===== config.mk =====
export PLATFORM = ihp-sg13g2
export DESIGN_NAME = key_event_filter
export DESIGN_NICKNAME = d
export VERILOG_FILES = /design/src/rtl/key_event_filter.sv
export SDC_FILE = /design/constraint.sdc
export NUM_CORES = 1
export LEC_CHECK = 0
export BUFFER_PORTS_ARGS = -buffer_cell sg13g2_buf_2
export CAP_MARGIN = 20
export CORE_MARGIN = 22
export CORE_UTILIZATION = 30
export CTS_CLUSTER_SIZE = 8
export DETAILED_ROUTE_END_ITERATION = 8
export PLACE_DENSITY_LB_ADDON = 0.05
export SLEW_MARGIN = 20
export SYNTH_ARGS = -nofsm -noshare
export SYNTH_HDL_FRONTEND = slang
export SYNTH_SLANG_ARGS = --single-unit

===== constraint.sdc =====
create_clock -name clk -period 1.25 [get_ports clk]
set_input_delay 0.125 -clock clk [delete_from_list [all_inputs] [get_ports clk]]
set_output_delay 0.125 -clock clk [all_outputs]
set_load 0.01 [all_outputs]

===== src/rtl/key_event_filter.sv =====
// key_event_filter: turns keypad_scan's bouncing level into one key_valid pulse per press
// and raises entry_clear after an idle timeout. Optional macro GLITCH_CNT_EN adds glitch_count.
module key_event_filter #(
   parameter int unsigned DEBOUNCE_CYCLES = 250000,
   parameter int unsigned TIMEOUT_CYCLES  = 625000000,
   parameter int unsigned CNT_W           = 30
) (
   input  logic       clk,
   input  logic       rst,
   input  logic       raw_valid,
   input  logic [3:0] raw_code,
   output logic       key_valid,
   output logic [3:0] key_code,
   output logic       key_held,
   output logic       entry_clear
`ifdef GLITCH_CNT_EN
   ,
   output logic [7:0] glitch_count
`endif
);

   if (DEBOUNCE_CYCLES < 2) begin : g_debounce_range
      $error("key_event_filter: DEBOUNCE_CYCLES must be at least 2");
   end

   typedef enum logic [1:0] {IDLE, PRESS_DEB, PRESSED, RELEASE_DEB} state_e;

   localparam logic [CNT_W-1:0] DEB_LAST = CNT_W'(DEBOUNCE_CYCLES - 1);
   localparam logic [CNT_W-1:0] TMO_LAST = CNT_W'(TIMEOUT_CYCLES - 1);
   localparam bit               TMO_EN   = (TIMEOUT_CYCLES != 0);

   state_e           state_q, state_d;
   logic [CNT_W-1:0] cnt_q, cnt_d;
   logic [CNT_W-1:0] tcnt_q, tcnt_d;
   logic [3:0]       cand_q, cand_d;
   logic             armed_q, armed_d;
   logic             key_valid_q, key_valid_d;
   logic [3:0]       key_code_q, key_code_d;
   logic             key_held_q, key_held_d;
   logic             entry_clear_q, entry_clear_d;

   function automatic logic [CNT_W-1:0] sat_inc(input logic [CNT_W-1:0] v);
      return (&v) ? v : v + 1'b1;
   endfunction

   always_ff @(posedge clk or negedge rst) begin
      if (!rst) begin
         state_q       <= IDLE;
         cnt_q         <= '0;
         tcnt_q        <= '0;
         cand_q        <= '0;
         armed_q       <= 1'b0;
         key_valid_q   <= 1'b0;
         key_code_q    <= '0;
         key_held_q    <= 1'b0;
         entry_clear_q <= 1'b0;
      end else begin
         state_q       <= state_d;
         cnt_q         <= cnt_d;
         tcnt_q        <= tcnt_d;
         cand_q        <= cand_d;
         armed_q       <= armed_d;
         key_valid_q   <= key_valid_d;
         key_code_q    <= key_code_d;
         key_held_q    <= key_held_d;
         entry_clear_q <= entry_clear_d;
      end
   end

   always_comb begin
      state_d = state_q;
      unique case (state_q)
         IDLE:        if (raw_valid) state_d = PRESS_DEB;
         PRESS_DEB: begin
            if (!raw_valid || raw_code != cand_q) state_d = IDLE;
            else if (cnt_q >= DEB_LAST)           state_d = PRESSED;
         end
         PRESSED:     if (!raw_valid) state_d = RELEASE_DEB;
         RELEASE_DEB: begin
            if (raw_valid)              state_d = PRESSED;
            else if (cnt_q >= DEB_LAST) state_d = IDLE;
         end
         default:     state_d = IDLE;
      endcase
   end

   always_comb begin
      cnt_d         = cnt_q;
      tcnt_d        = '0;
      cand_d        = cand_q;
      armed_d       = armed_q;
      key_valid_d   = 1'b0;
      key_code_d    = key_code_q;
      entry_clear_d = 1'b0;
      unique case (state_q)
         IDLE: begin
            // A press sampled on the expiry edge suppresses the timeout.
            if (raw_valid) begin
               cand_d = raw_code;
               cnt_d  = CNT_W'(1);
            end else if (TMO_EN && armed_q && !key_valid_q) begin
               if (tcnt_q >= TMO_LAST) begin
                  entry_clear_d = 1'b1;
                  armed_d       = 1'b0;
               end else begin
                  tcnt_d = sat_inc(tcnt_q);
               end
            end
         end
         PRESS_DEB: begin
            if (!raw_valid || raw_code != cand_q) begin
               cnt_d = '0;
            end else begin
               cnt_d = sat_inc(cnt_q);
               if (cnt_q >= DEB_LAST) begin
                  key_code_d  = cand_q;
                  key_valid_d = 1'b1;
                  armed_d     = 1'b1;
               end
            end
         end
         PRESSED: if (!raw_valid) cnt_d = CNT_W'(1);
         RELEASE_DEB: begin
            if (raw_valid || cnt_q >= DEB_LAST) cnt_d = '0;
            else                                cnt_d = sat_inc(cnt_q);
         end
         default: cnt_d = '0;
      endcase
      key_held_d = (state_d == PRESSED) || (state_d == RELEASE_DEB);
   end

   assign key_valid   = key_valid_q;
   assign key_code    = key_code_q;
   assign key_held    = key_held_q;
   assign entry_clear = entry_clear_q;

`ifdef GLITCH_CNT_EN
   logic [7:0] glitch_q;
   logic       glitch_evt;

   assign glitch_evt = ((state_q == PRESS_DEB) && (state_d == IDLE)) ||
                       ((state_q == RELEASE_DEB) && (state_d == PRESSED));

   always_ff @(posedge clk or negedge rst) begin
      if (!rst)                      glitch_q <= '0;
      else if (glitch_evt && !(&glitch_q)) glitch_q <= glitch_q + 8'd1;
   end

   assign glitch_count = glitch_q;
`endif

endmodule


## Yosys cells after proc, flatten, opt, wreduce, memory -nomap -nowiden

Cells that the tools add are included.

| storage, ports and cells | value |
|---|---|
| output and inout bits | 7 |
| register bits after elaboration | 74 |

| operators by class | value |
|---|---|
| muxes and demuxes | 31 |
| bitwise gates (word level) | 1 |
| order comparisons | 2 |
| reduce and logical (&&, ||, !) cells | 14 |
| add/sub/neg operators | 2 |
| eq/ne operators | 14 |

Operator list:

| operator | number |
|---|---|
| $mux W30 | 10 |
| $pmux W30 S4 | 1 |
| $add A30 B1 Y30 const B | 2 |
| $reduce_and A30 Y1 | 2 |
| $ge A30 B18 Y1 const B | 1 |
| $ge A30 B30 Y1 const B | 1 |
| $ne A2 B2 Y1 const B | 7 |
| $mux W1 | 12 |
| $mux W2 | 6 |
| $eq A2 B2 Y1 const B | 4 |
| $pmux W2 S4 | 1 |
| $reduce_and A6 Y1 | 1 |
| $ne A5 B5 Y1 const B | 1 |
| $ne A4 B4 Y1 | 1 |
| $reduce_and A2 Y1 | 2 |
| $logic_or A1 B1 Y1 | 3 |
| $reduce_and A3 Y1 | 1 |
| $eq A2 B1 Y1 const B | 1 |
| $logic_not A1 Y1 | 2 |
| $logic_not A2 Y1 | 1 |
| $pmux W1 S2 | 1 |
| $reduce_bool A2 Y1 | 1 |
| $logic_and A1 B1 Y1 | 1 |
| $not A1 Y1 | 1 |

## Depth between registers and ports, before layout

Gate-level depths: netlist of the first run.

| logic depth | value |
|---|---|
| depth after elaboration | 6 |
| gate-level depth with buffers | 9 |
| depth with buffers taken out | 6 |

## Least setup slack after synthesis of the first run

OpenSTA, ideal clock, no wires.

| timing path | value |
|---|---|
| path type | register to register |
| start | reg tcnt_q[1] |
| end | reg tcnt_q[28] |
| setup slack | -44 ps |
| stages on the path, launching flop included | 9 |
| buffers on the path | 2 |
| arrival time | 1171 ps |
| period minus slack after synthesis | 1294 ps |
| data required time | 1126 ps |
| path through | dfrbpq_1 -> nand4_1 -> buf_4 -> nor3_2 -> and4_1 -> buf_2 -> and4_1 -> xnor2_1 -> nor2_1 |

| on the way | value |
|---|---|
| cells in the longest elaborated chain, start to end | 6 |
| elaborated cells on any way between the ends | 9 |
| those cells by class | 1 x add/sub; 1 x order compare; 1 x eq/ne; 5 x mux; 1 x reduce/logical |

Ends and longest elaborated chain:

| item | RTL line | text |
|---|---|---|
| start: declaration | 34 | `logic [CNT_W-1:0] tcnt_q, tcnt_d;` |
| start signal: assignment | 60 | `tcnt_q <= tcnt_d;` |
| $add A30 B1 Y30 | 43 | `return (&v) ? v : v + 1'b1;` |
| $mux W30 | 43 |  |
| $mux W30 * | 102 | `if (tcnt_q >= TMO_LAST) begin` |
| $mux W30 * | 101 | `end else if (TMO_EN && armed_q && !key_valid_q) begin` |
| $mux W30 * | 98 | `if (raw_valid) begin` |
| $mux W30 * | 95 | `unique case (state_q)` |
| net tcnt_d[28] | 34 |  |

The timed path passes the listed nets; every way through them passes the cells marked *. The select of a mux whose other input is x is not followed.
A chain may end at the register's enable or synchronous reset.

## Final worst setup path of the first run

| timing path | value |
|---|---|
| start | reg cnt_q[24] |
| end | reg cnt_q[4] |

| on the way | value |
|---|---|
| cells in the longest elaborated chain, start to end | 4 |
| elaborated cells on any way between the ends | 7 |
| those cells by class | 1 x order compare; 4 x mux; 2 x reduce/logical |

Ends and longest elaborated chain:

| item | RTL line | text |
|---|---|---|
| start: declaration | 33 | `logic [CNT_W-1:0] cnt_q, cnt_d;` |
| start signal: assignment | 59 | `cnt_q <= cnt_d;` |
| $ge A30 B18 Y1 / $reduce_and A30 Y1 (equally long branches) | 124, 43 |  |
| $logic_or A1 B1 Y1 / $mux W30 (equally long branches) | n/a |  |
| $mux W30 (on tied branches) | n/a |  |
| $pmux W30 S4 * | 95 |  |

Mark *: on every way between the ends. The rest lies on a longest branch, timed or not.

==> results of run 1 <==
## synthesized netlist by cell type
cell type,n,share of area (%)
sg13g2_xnor2_1,10,1.9
sg13g2_nor2_1,55,5.4
sg13g2_and2_1,7,0.85
sg13g2_buf_8,3,0.95
sg13g2_and3_1,6,1.0
sg13g2_or2_1,3,0.36
sg13g2_o21ai_1,55,6.7
sg13g2_or4_1,7,1.4
sg13g2_buf_1,14,1.4
sg13g2_nand2_1,36,3.5
sg13g2_inv_1,18,1.3
sg13g2_buf_4,8,1.6
sg13g2_nor4_1,9,1.3
sg13g2_dfrbpq_1,73,48
sg13g2_mux2_1,8,1.9
sg13g2_buf_2,10,1.2
sg13g2_a21o_1,5,0.85
sg13g2_nand3b_1,4,0.68
sg13g2_nor2b_1,5,0.61
sg13g2_a21oi_1,12,1.5
sg13g2_buf_16,1,0.61
sg13g2_or3_1,6,1.0
sg13g2_nor3_2,3,0.66
sg13g2_nand4_1,13,1.9
sg13g2_or2_2,1,0.15
sg13g2_nand3_1,27,3.3
sg13g2_xor2_1,22,4.3
sg13g2_nand2b_1,5,0.61
sg13g2_a22oi_1,4,0.58
sg13g2_and4_1,6,1.2
sg13g2_a221oi_1,4,0.78
sg13g2_nor3_1,21,2.6
sg13g2_nor2_2,1,0.15
## state kept, by name (all words and copies together) (netlist names)
signal       flops
cand_q           4
armed_q          1
key_valid        1
key_code         4
state_q          1
tcnt_q          30
key_held         1
entry_clear      1
cnt_q           30
## report_power, final
group          switching, mW  internal [mW]
Clock                  0.854           2.00
Combinational          0.146          0.134
Sequential            0.0146           3.21
Total                   1.01           5.34
## final timing paths
| kind | start | to | slack [ps] | depth (start not counted) |
|---|---|---|---|---|
| setup / recovery | cnt_q[24] | cnt_q[4] | -110 | 9 |
| hold / removal | raw_code[0] | cand_q[0] | 40 | 2 |
| setup reg to reg | cnt_q[24] | cnt_q[4] | -110 | 9 |
| hold reg to reg | key_code[3] | key_code[3] | 310 | 1 |
| max in group asynchronous | rst | tcnt_q[3] | 770 | 3 |
| min in group asynchronous | rst | cand_q[1] | 80 | 1 |
## final cells by class
type,instances,share of cell area (%)
Clock buffer,25,7.793
Clock inverter,7,0.3678
Inverter,18,0.9457
Multi-Input combinational cell,335,35.20
Sequential cell,73,34.76
Timing Repair Buffer,200,20.93
## what timing repair did
item,CTS,global route
setup endpoints to repair,67,69
setup buffers,22,11
resized for setup,90,46
hold buffers,0,0
pin swaps,72,40
gates cloned,0,0
## metal layers
layer | wire length [microns] | part of all wire (%)
Metal2 | 8647 | 56
Metal3 | 6655 | 43
Metal4 | 62 | 0.40
Metal5 | 0 | 0
## worst register-to-register path, delay by kind of cell, from the launching register on
kind / cells / stage delay, ps
simple gates: 3 / 450
buf+inv: 4 / 380
compound gates: 2 / 220
flops: 1 / 170
## cell families after synthesis
group	synth area share [%]
simple gates	26.53
compound gates	10.36
flops	47.93
buf+inv	7.004
xor+xnor	6.226
mux	1.946
==> impl_results.md, run 1 <==
- Number of vias per cell after detailed routing: 5.649
- Detail Route Antenna Nets: 0
- DP Wirelength: between 10000 and 15000 microns
- Cts bufs inserted: 17
- Number of fill cells in the layout: ~1600
- CTS H-tree lvls: 4
- Pre-CTS worst setup slack: -201.7 ps
- Violated checks: fanout limit, setup timing
- Ratio of total power to cell area: between 600 and 700 nW/um^2
- Area growth, synth to finish: 38.86%
- Area enclosed by the die boundary: between 40000 and 50000 sq um
- Slew of the pin with the lowest slew margin: approximately 230 ps
- Count of warnings emitted by yosys: 1
- Utilization after layout: between 40% and 50%
- FF+latch count, synth: between 70 and 80
- Area of the core region: 24400 sq um
- Share of cells above drive strength 1: 26.90%
- Unrepaired setup endpoints after global routing: yes
- Post-Syn Area: approximately 7500 sq um
- Kind of cell with the highest combined delay on the critical path: simple AND/OR/NAND/NOR gates
- Number of nets produced by synthesis: between 400 and 500
- Total design power: about 6.4 mW
- Root buffer cell: sg13g2_buf_8
- Vias: 3717
- GPL Wtd Cong: approximately 0.47
- Nets: about 650
- Antenna violations before repair: 0
- Worst IR Drop VDD: about 10 mV
- Metal2 Usage GRT: approximately an eighth
- Arrival @ worst endpoint: ~1500 ps
- Smallest hold slack: about 43 ps
- Sum of routed wire length over all layers: 15360 microns
- Leakage: 932.3 nW
- Leading cell type in the layout, fill and taps excluded: sg13g2_buf_1
- GRT Overall Usage: under 10%
- Class of the worst hold path: input port to flip-flop
- Initial core utilization: a little under a third
- Relative slew margins: 90.74%
- Finish-stage setup viols: 64
- Drt pass-1 iters: 4
- Fin Clk Skew: approximately 4.4 ps
- Grt ovf: 0
- Horizontal die dimension: 201.7 microns
- PnR worst setup slack: -112.7 ps
- Filler-free cell count of the finished design: between 600 and 700
- Cell with the largest stage delay on the worst path: sg13g2_or4_1
- Count of cell types in the netlist: 33
- Post-Route Setup TNS: -3076 ps
- Max-capacitance violation count: 0
- Number of rows in the core area: between 40 and 50
- Max-slew violations: 0
- Result of the run: complete, but fails checks
- Mean instance size in the synthesized netlist: about 16 sq um
- Final min period: roughly 1400 ps
- Routing usage on Metal3: 8.411%
- Type of destination of the critical path: flip-flop
- Pin count of the biggest net entering global routing: 17
- Sequential cell area: 3602 sq um
- Clock tree from TritonCTS: built
- DRC violation count after routing: 0
- Reg clk slew, reported paths: ~30 ps
- CP Launch Type: flip-flop
- Multi-input combinational cell area: between 3000 and 4000 sq um
- GR Metal4 Demand/Resource: 0%
- Most frequent cells in the layout: sg13g2_buf_1, sg13g2_dfrbpq_1, sg13g2_o21ai_1, sg13g2_buf_2, sg13g2_nor2_2
- Clock latency of the later-clocked register in the worst-skew pair: about 300 ps
- I/O Pins: 14
- Total cell area at the placement stage: 8481 sq um
- Max-fanout violation count: 1
- Final Hold Viols: 0
- Layer carrying the most global-route usage: Metal2
- Well tap count: 0
- Number of sinks driven by the clock tree: 73
- Portion of the post-synthesis area used by sequential elements: approximately 48%
- Worst path required time: around 1400 ps
- Antenna Cells: 0
- Final design area excluding fillers: 10360 sq um
- Ratio of final minimum period to clock period: 109.0%
- CTS Buffer Depth: 2
- Cells traversed along the worst timing path: buf_1, or4_1, or4_1, a221oi_1, buf_1, nor3_2, buf_8, buf_2, o21ai_1
- Maximum frequency from static timing analysis: between 700 and 800 MHz
- DIE HEIGHT: approximately 200 microns
- Number of buffers and inverters on the critical path: 4
- Number of cells produced by synthesis: 462
- Biggest fanout along the worst timing path: 8
- Number of buffer cells added on primary ports: 13
- Placed instance count: 596
- Vias in the first global route: ~4000
- First-iteration detailed-routing DRC count: 141
- Global-route wire length before repair: approximately 25000 microns
- Kind of critical path: flip-flop to flip-flop
- Avg WL per Cell: 23.35 microns
- Peak per-stage delay on the critical path: 210 ps
(Power assumes the default switching activity.)
==> run 2, diff against run 1 <==
==> constraint.sdc (replaced) <==
create_clock -name clk -period 1.5 [get_ports clk]
set_input_delay 0.15 -clock clk [delete_from_list [all_inputs] [get_ports clk]]
set_output_delay 0.15 -clock clk [all_outputs]
set_load 0.01 [all_outputs]
==> impl_results.md, run 2 (synthesis results as in run 1) <==
- Result of the run: complete, but fails checks
- Violated checks: fanout limit
- Topmost layer with routed signal wires: Metal4
- Number of vias per cell after detailed routing: 6.375 (+13%)
- DIE HEIGHT: 201.7 microns (unchanged)
- Avg WL per Cell: 25.95 microns (+11%)
- Hold path startpoint: raw_code[2]
- Worst IR Drop VDD: 6.237 mV (-38%)
- Worst R2R Start: cnt_q[5]
- Maximum frequency from static timing analysis: 703.0 MHz (-4.2%)
- Slew of the pin with the lowest slew margin: 258.9 ps (+26.73 ps)
- Post-Route Setup TNS: 0 ps (+3076 ps)
- Class of the worst hold path: input port to flip-flop
- Nets: 530 (-19%)
- Arrival @ worst endpoint: 1600 ps (+70 ps)
- Number of buffer cells added on primary ports: 13 (unchanged)
- Detail Route Antenna Nets: 0 (unchanged)
- Grt ovf: 0 (unchanged)
- Biggest fanout along the worst timing path: 7 (-1)
- Leakage: 1031 nW (+11%)
- Global-route wire length before repair: 21770 microns (-11%)
- Vias: 3366 (-9.4%)
- Number of rows in the core area: 41 (unchanged)
- Multi-input combinational cell area: 3364 sq um (-7.8%)
- Relative slew margins: 89.67% (-1.1 points)
- First-iteration detailed-routing DRC count: 183 (+30%)
- GPL Wtd Cong: 0.4668 (about the same)
- DP Wirelength: 10150 microns (-8.4%)
- Antenna Cells: 0 (unchanged)
- Sequential cell area: 3576 sq um (-0.71%)
- Area of the core region: 24400 sq um (unchanged)
- Final Hold Viols: 0 (unchanged)
- Type of destination of the critical path: flip-flop
- Biggest regs: cnt_q x30, tcnt_q x30
- Vias in the first global route: 3425 (-15%)
- Placed instance count: 502 (-16%)
- Horizontal die dimension: 201.7 microns (unchanged)
- Leading cell type in the layout, fill and taps excluded: sg13g2_dfrbpq_1
- Fin Clk Skew: 2.930 ps (-1.494 ps)
- Worst path required time: 1670 ps (+250 ps)
- Drt pass-1 iters: 4 (unchanged)
- Initial core utilization: 30.58% (unchanged)
- Number of fill cells in the layout: 1588 (+0.95%)
- Well tap count: 0 (unchanged)
- CP Launch Type: flip-flop
- GRT Overall Usage: 4.661% (-0.54 points)
- Area growth, synth to finish: 14.59%
- Cts bufs inserted: 17 (unchanged)
- Share of cells above drive strength 1: 10.61% (-16 points)
- Metal3 wire length: 5913 microns (-11%)
- I/O Pins: 14 (unchanged)
- Reg clk slew, reported paths: 30 ps (about the same)
- Antenna violations before repair: 0 (unchanged)
- Sum of routed wire length over all layers: 13700 microns (-11%)
- CTS Buffer Depth: 2 (unchanged)
- CTS H-tree lvls: 4 (unchanged)
- Finish-stage setup viols: 0 (-100%)
- Max-fanout violation count: 1 (unchanged)
- Crit path launch: cnt_q[5]
- DRC violation count after routing: 0 (unchanged)
- Ratio of final minimum period to clock period: 94.83% (-14 points)
- Ratio of total power to cell area: 602.3 nW/um^2 (-1.9%)
- Max-slew violations: 0 (unchanged)
- Number of sinks driven by the clock tree: 73 (unchanged)
- Kind of critical path: flip-flop to flip-flop
- Clock latency of the later-clocked register in the worst-skew pair: 300 ps (about the same)
- Smallest hold slack: 58.46 ps (+15.78 ps)
- Max-capacitance violation count: 0 (unchanged)
- Clock tree from TritonCTS: built
- Area enclosed by the die boundary: 40680 sq um (unchanged)
- DRT Metal2 WL: 7707 microns (-11%)
- Most frequent cells in the layout: sg13g2_dfrbpq_1, sg13g2_nor2_1, sg13g2_o21ai_1, sg13g2_buf_1, sg13g2_nand2_1
- Final min period: 1422 ps (+59.70 ps)
- Routed length on Metal4: 82 microns (+32%)
- Utilization after layout: 35.04% (-7.4 points)
- Unrepaired setup endpoints after global routing: no
- Filler-free cell count of the finished design: 528 (-20%)
- Root buffer cell: sg13g2_buf_8
- Total design power: 5.149 mW (-19%)
- Pin count of the biggest net entering global routing: 17 (unchanged)
-- run 2: cell types whose count changed in the layout (fill, tap and decap cells not counted), sizes merged --
cell / change
buf: -130
-- run 2: routing by layer --
layer	vias up	global-route usage, %
Metal5	-	0
Metal4	0	0
Metal3	28	7.513
Metal2	1551	11.58
Metal1	1787	-
-- run 2: area by class of cell --
type                            count  area share (%)
Inverter                           18           1.146
Sequential cell                    73           41.83
Clock buffer                       17           8.765
Timing Repair Buffer               78           8.468
Clock inverter                      7          0.4457
Multi-Input combinational cell    335           39.35
-- run 2: per-stage QoR --
step                area (sq um)  setup WS (ps)
finish                      8549          77.60
detailed placement          7744          57.03
floorplan                   7461          205.6
global route                8549         0.2405
global placement            7744          31.42
CTS                         8531          60.04
-- run 2: final timing paths --
kind,endpoint,slack [ps],depth (start not counted)
max in group asynchronous,tcnt_q[14],850,3
min in group asynchronous,cand_q[3],80,1
worst max register to register,cnt_q[18],80,6
worst max-delay path,cnt_q[18],80,6
worst min register to register,cnt_q[28],300,2
worst min-delay path,cand_q[2],60,2
-- run 2: power by group --
part	total (mW)	internal (mW)	switching [mW]
clock network	2.30	1.61	0.693
registers	2.68	2.67	0.0155
logic	0.162	0.0625	0.0995
total	5.15	4.34	0.808
-- run 2: worst max-delay path, stage by stage (launching register included) --
cell and delay, ps:
sg13g2_dfrbpq_1 230, sg13g2_nand4_1 180, sg13g2_or4_1 320, sg13g2_buf_1 150, sg13g2_nor3_1 160, sg13g2_and4_1 200
sg13g2_nor3_1 50
-- run 2: timing repair --
action | CTS | global route
endpoints found under the setup margin | 0 | 32
setup buffers | 0 | 2
gates resized for setup | 0 | 1
hold buffers | 0 | 0
==> run 3, diff against run 2 <==
--- a/config.mk
+++ b/config.mk
@@ -5,6 +5,7 @@
 export SDC_FILE = /design/constraint.sdc
 export NUM_CORES = 1
 export LEC_CHECK = 0
+export ABC_AREA = 1
 export BUFFER_PORTS_ARGS = -buffer_cell sg13g2_buf_2
 export CAP_MARGIN = 20
 export CORE_MARGIN = 22
==> constraint.sdc (replaced) <==
create_clock -name clk -period 1.6 [get_ports clk]
set_input_delay 0.16 -clock clk [delete_from_list [all_inputs] [get_ports clk]]
set_output_delay 0.16 -clock clk [all_outputs]
set_load 0.01 [all_outputs]
==> impl_results.md, run 3 <==
- Cell with the most instances on the worst path: sg13g2_nor3_2
- Avg WL per Cell: 19.94 microns (-23%)
- Post-synthesis xor/xnor area fraction: 3.218% (-3.0 points)
- Antenna violations before repair: 0 (unchanged)
- Biggest area contributors in the synthesized netlist: sg13g2_dfrbpq_1, sg13g2_o21ai_1, sg13g2_inv_1
- CP Launch Type: flip-flop
- DIE HEIGHT: 194.2 microns (-3.7%)
- Total cell area at the placement stage: 7967 sq um (+2.9%)
- Grt ovf: 0 (unchanged)
- Peak per-stage delay on the critical path: 180 ps (-140 ps)
- Multi-input combinational cell area: 3046 sq um (-9.4%)
- Type of destination of the critical path: flip-flop
- Detail Route Antenna Nets: 0 (unchanged)
- Kind of critical path: flip-flop to flip-flop
- Top cell type by total area after synthesis: sg13g2_dfrbpq_1
- Result of the run: complete, but fails checks
- Vias: 3636 (+8.0%)
- Slew of the pin with the lowest slew margin: 260.4 ps (+1.458 ps)
- Clock latency of the later-clocked register in the worst-skew pair: 300 ps (about the same)
- Most frequent cells in the layout: sg13g2_buf_1, sg13g2_inv_1, sg13g2_dfrbpq_1, sg13g2_o21ai_1, sg13g2_nor2_1
- Dominant combinational cell family by area after synthesis: simple AND/OR/NAND/NOR gates
- Reg clk slew, reported paths: 30 ps (about the same)
- Area of the core region: 22080 sq um (-9.5%)
- Nets: 678 (+28%)
- GRT Overall Usage: 5.339% (+0.68 points)
- Initial core utilization: 30.65% (+0.069 points)
- Biggest regs: cnt_q x30, tcnt_q x30
- Area enclosed by the die boundary: 37700 sq um (-7.3%)
- Root buffer cell: sg13g2_buf_8
- Synthesized-area fraction occupied by ao, oa, aoi and oai cells: 13.22% (+2.9 points)
- Fraction of the mapped netlist area in simple logic gates: 23.79% (-2.7 points)
- GPL Wtd Cong: 0.4657 (-0.24%)
- Final Hold Viols: 0 (unchanged)
- Post-Route Setup TNS: -14370 ps (-14370 ps)
- Count of warnings emitted by yosys: 1 (unchanged)
- Pin count of the biggest net entering global routing: 17 (unchanged)
- Max-capacitance violation count: 0 (unchanged)
- Fraction of synthesized cell area taken by the top area cell type: 52.86% (+4.9 points)
- Mean instance size in the synthesized netlist: 15.00 sq um (-7.1%)
- Number of cells produced by synthesis: 451 (-2.4%)
- Final min period: 2037 ps (+614.8 ps)
- Ratio of final minimum period to clock period: 127.3% (+32 points)
- CTS H-tree lvls: 4 (unchanged)
- Leading cell type in the layout, fill and taps excluded: sg13g2_buf_1
- Cells traversed along the worst timing path: nand2_2, nor3_2, nand4_1, nor3_2, nand4_1, nor3_2, nand4_1, nor3_2, nand3_1, nor3_2, nand3_1, buf_4, buf_1, nand2_2, nand2_1, nand2_1, nand3_1, nand2_1
- Portion of the post-synthesis area used by sequential elements: 52.86% (+4.9 points)
- Finish-stage setup viols: 61 (+61)
- Global-route wire length before repair: 22950 microns (+5.5%)
- First-iteration detailed-routing DRC count: 146 (-20%)
- Number of vias per cell after detailed routing: 5.316 (-17%)
- Post-Syn Area: 6766 sq um (-9.3%)
- I/O Pins: 14 (unchanged)
- Total design power: 4.824 mW (-6.3%)
- Cts bufs inserted: 17 (unchanged)
- Fin Clk Skew: 4.787 ps (+1.857 ps)
- DP Wirelength: 9409 microns (-7.3%)
- Maximum frequency from static timing analysis: 490.9 MHz (-30%)
- Violated checks: fanout limit, setup timing
- Pre-CTS worst setup slack: -495.9 ps (-552.9 ps)
- Ratio of total power to cell area: 490.7 nW/um^2 (-19%)
- Arrival @ worst endpoint: 2220 ps (+620 ps)
- Horizontal die dimension: 194.2 microns (-3.7%)
- DRC violation count after routing: 0 (unchanged)
- Share of cells above drive strength 1: 19.74% (+9.1 points)
- Antenna Cells: 0 (unchanged)
- Number of fill cells in the layout: 1363 (-14%)
- Unrepaired setup endpoints after global routing: yes
- Biggest fanout along the worst timing path: 5 (-2)
- Mux share of post-synthesis cell area: 0% (-1.9 points)
- Vias in the first global route: 3920 (+14%)
- Most numerous cell in the Yosys netlist: sg13g2_dfrbpq_1
- Sum of routed wire length over all layers: 13640 microns (-0.48%)
- Clock tree from TritonCTS: built
- Top cells by instance count after synthesis: sg13g2_dfrbpq_1, sg13g2_inv_1, sg13g2_o21ai_1
- Max-fanout violation count: 1 (unchanged)
- Number of rows in the core area: 39 (-4.9%)
- Area growth, synth to finish: 45.29%
- Primary flip-flop cell chosen by synthesis mapping: sg13g2_dfrbpq_1
- Class of the worst hold path: input port to flip-flop
- Number of nets produced by synthesis: 458 (-2.3%)
- Sequential cell area: 3580 sq um (+0.10%)
- Number of buffer cells added on primary ports: 13 (unchanged)
- Well tap count: 0 (unchanged)
- CTS Buffer Depth: 2 (unchanged)
- PnR worst setup slack: -437.2 ps (-514.8 ps)
- Max-slew violations: 0 (unchanged)
- Final design area excluding fillers: 9830 sq um (+15%)
- Relative slew margins: 89.62% (about the same)
- Drt pass-1 iters: 4 (unchanged)
- Worst IR Drop VDD: 17.49 mV (+180%)
- Cell with the largest stage delay on the worst path: sg13g2_dfrbpq_2
- FF+latch count, synth: 73 (unchanged)
- Count of cell types in the netlist: 25 (-24%)
- Number of sinks driven by the clock tree: 73 (unchanged)
- Worst path required time: 1780 ps (+110 ps)
- Leakage: 820.7 nW (-20%)
## run 3: final timing paths
kind | from | endpoint | slack [ps] | depth (start not counted)
setup / recovery | cnt_q[0] | cnt_q[0] | -440 | 18
hold / removal | raw_code[2] | cand_q[2] | 60 | 3
setup reg to reg | cnt_q[0] | cnt_q[0] | -440 | 18
hold reg to reg | key_code[0] | key_code[0] | 290 | 2
max in group asynchronous | rst | tcnt_q[25] | 1010 | 3
min in group asynchronous | rst | cnt_q[17] | 80 | 1
## run 3: final cells by class
type                       instances  share of cell area [%]
clock buffer                      25                   8.213
sequential                        73                   36.42
inverter                          73                   4.337
multi-input combinational        296                   30.99
clock inverter                     7                  0.3876
timing repair buffer             210                   19.66
## run 3: power breakdown
part	switching (mW)	internal (mW)	total, mW
Clock	0.647	1.56	2.21
Sequential	0.00777	2.49	2.50
Combinational	0.0781	0.0329	0.111
Total	0.733	4.09	4.82
## run 3: kinds of logic (layout without fill, tap and decap cells)
logic type	Yosys count	in the layout
compound gates	95	95
simple gates	186	186
buf+inv	82	315
flops	73	73
xor+xnor	15	15
## run 3: worst max-delay path, delay by kind of cell (launching register included)
kind	cells	cell delay, ps
buffers and inverters	2	210
AND/OR/NAND/NOR	16	1530
flip-flops	1	180
## run 3: repair_timing
action                     CTS  global route
setup buffers              161            27
hold buffers                 0             0
pin swaps                   33            18
resized for setup           51            30
setup endpoints to repair   64            67
gates cloned                 0             0
## run 3: routing by layer
metal | track usage (%) | wire length [microns] | part of all wire, % | vias up
Metal1 | - | - | - | 2020
Metal2 | 13.81 | 7903 | 58 | 1574
Metal3 | 8.163 | 5559 | 41 | 42
Metal4 | 0.03621 | 176 | 1.3 | 0
Metal5 | 0 | 0 | 0 | -
## run 3: through the flow
step                hold slack [ps]  cells  utilization [%]
floorplan                     247.0    451                -
global placement              279.2    583            36.09
detailed placement            285.2    583            36.09
CTS                           35.49    714            44.78
global route                  58.04    684            44.53
finish                        57.26    684            44.53
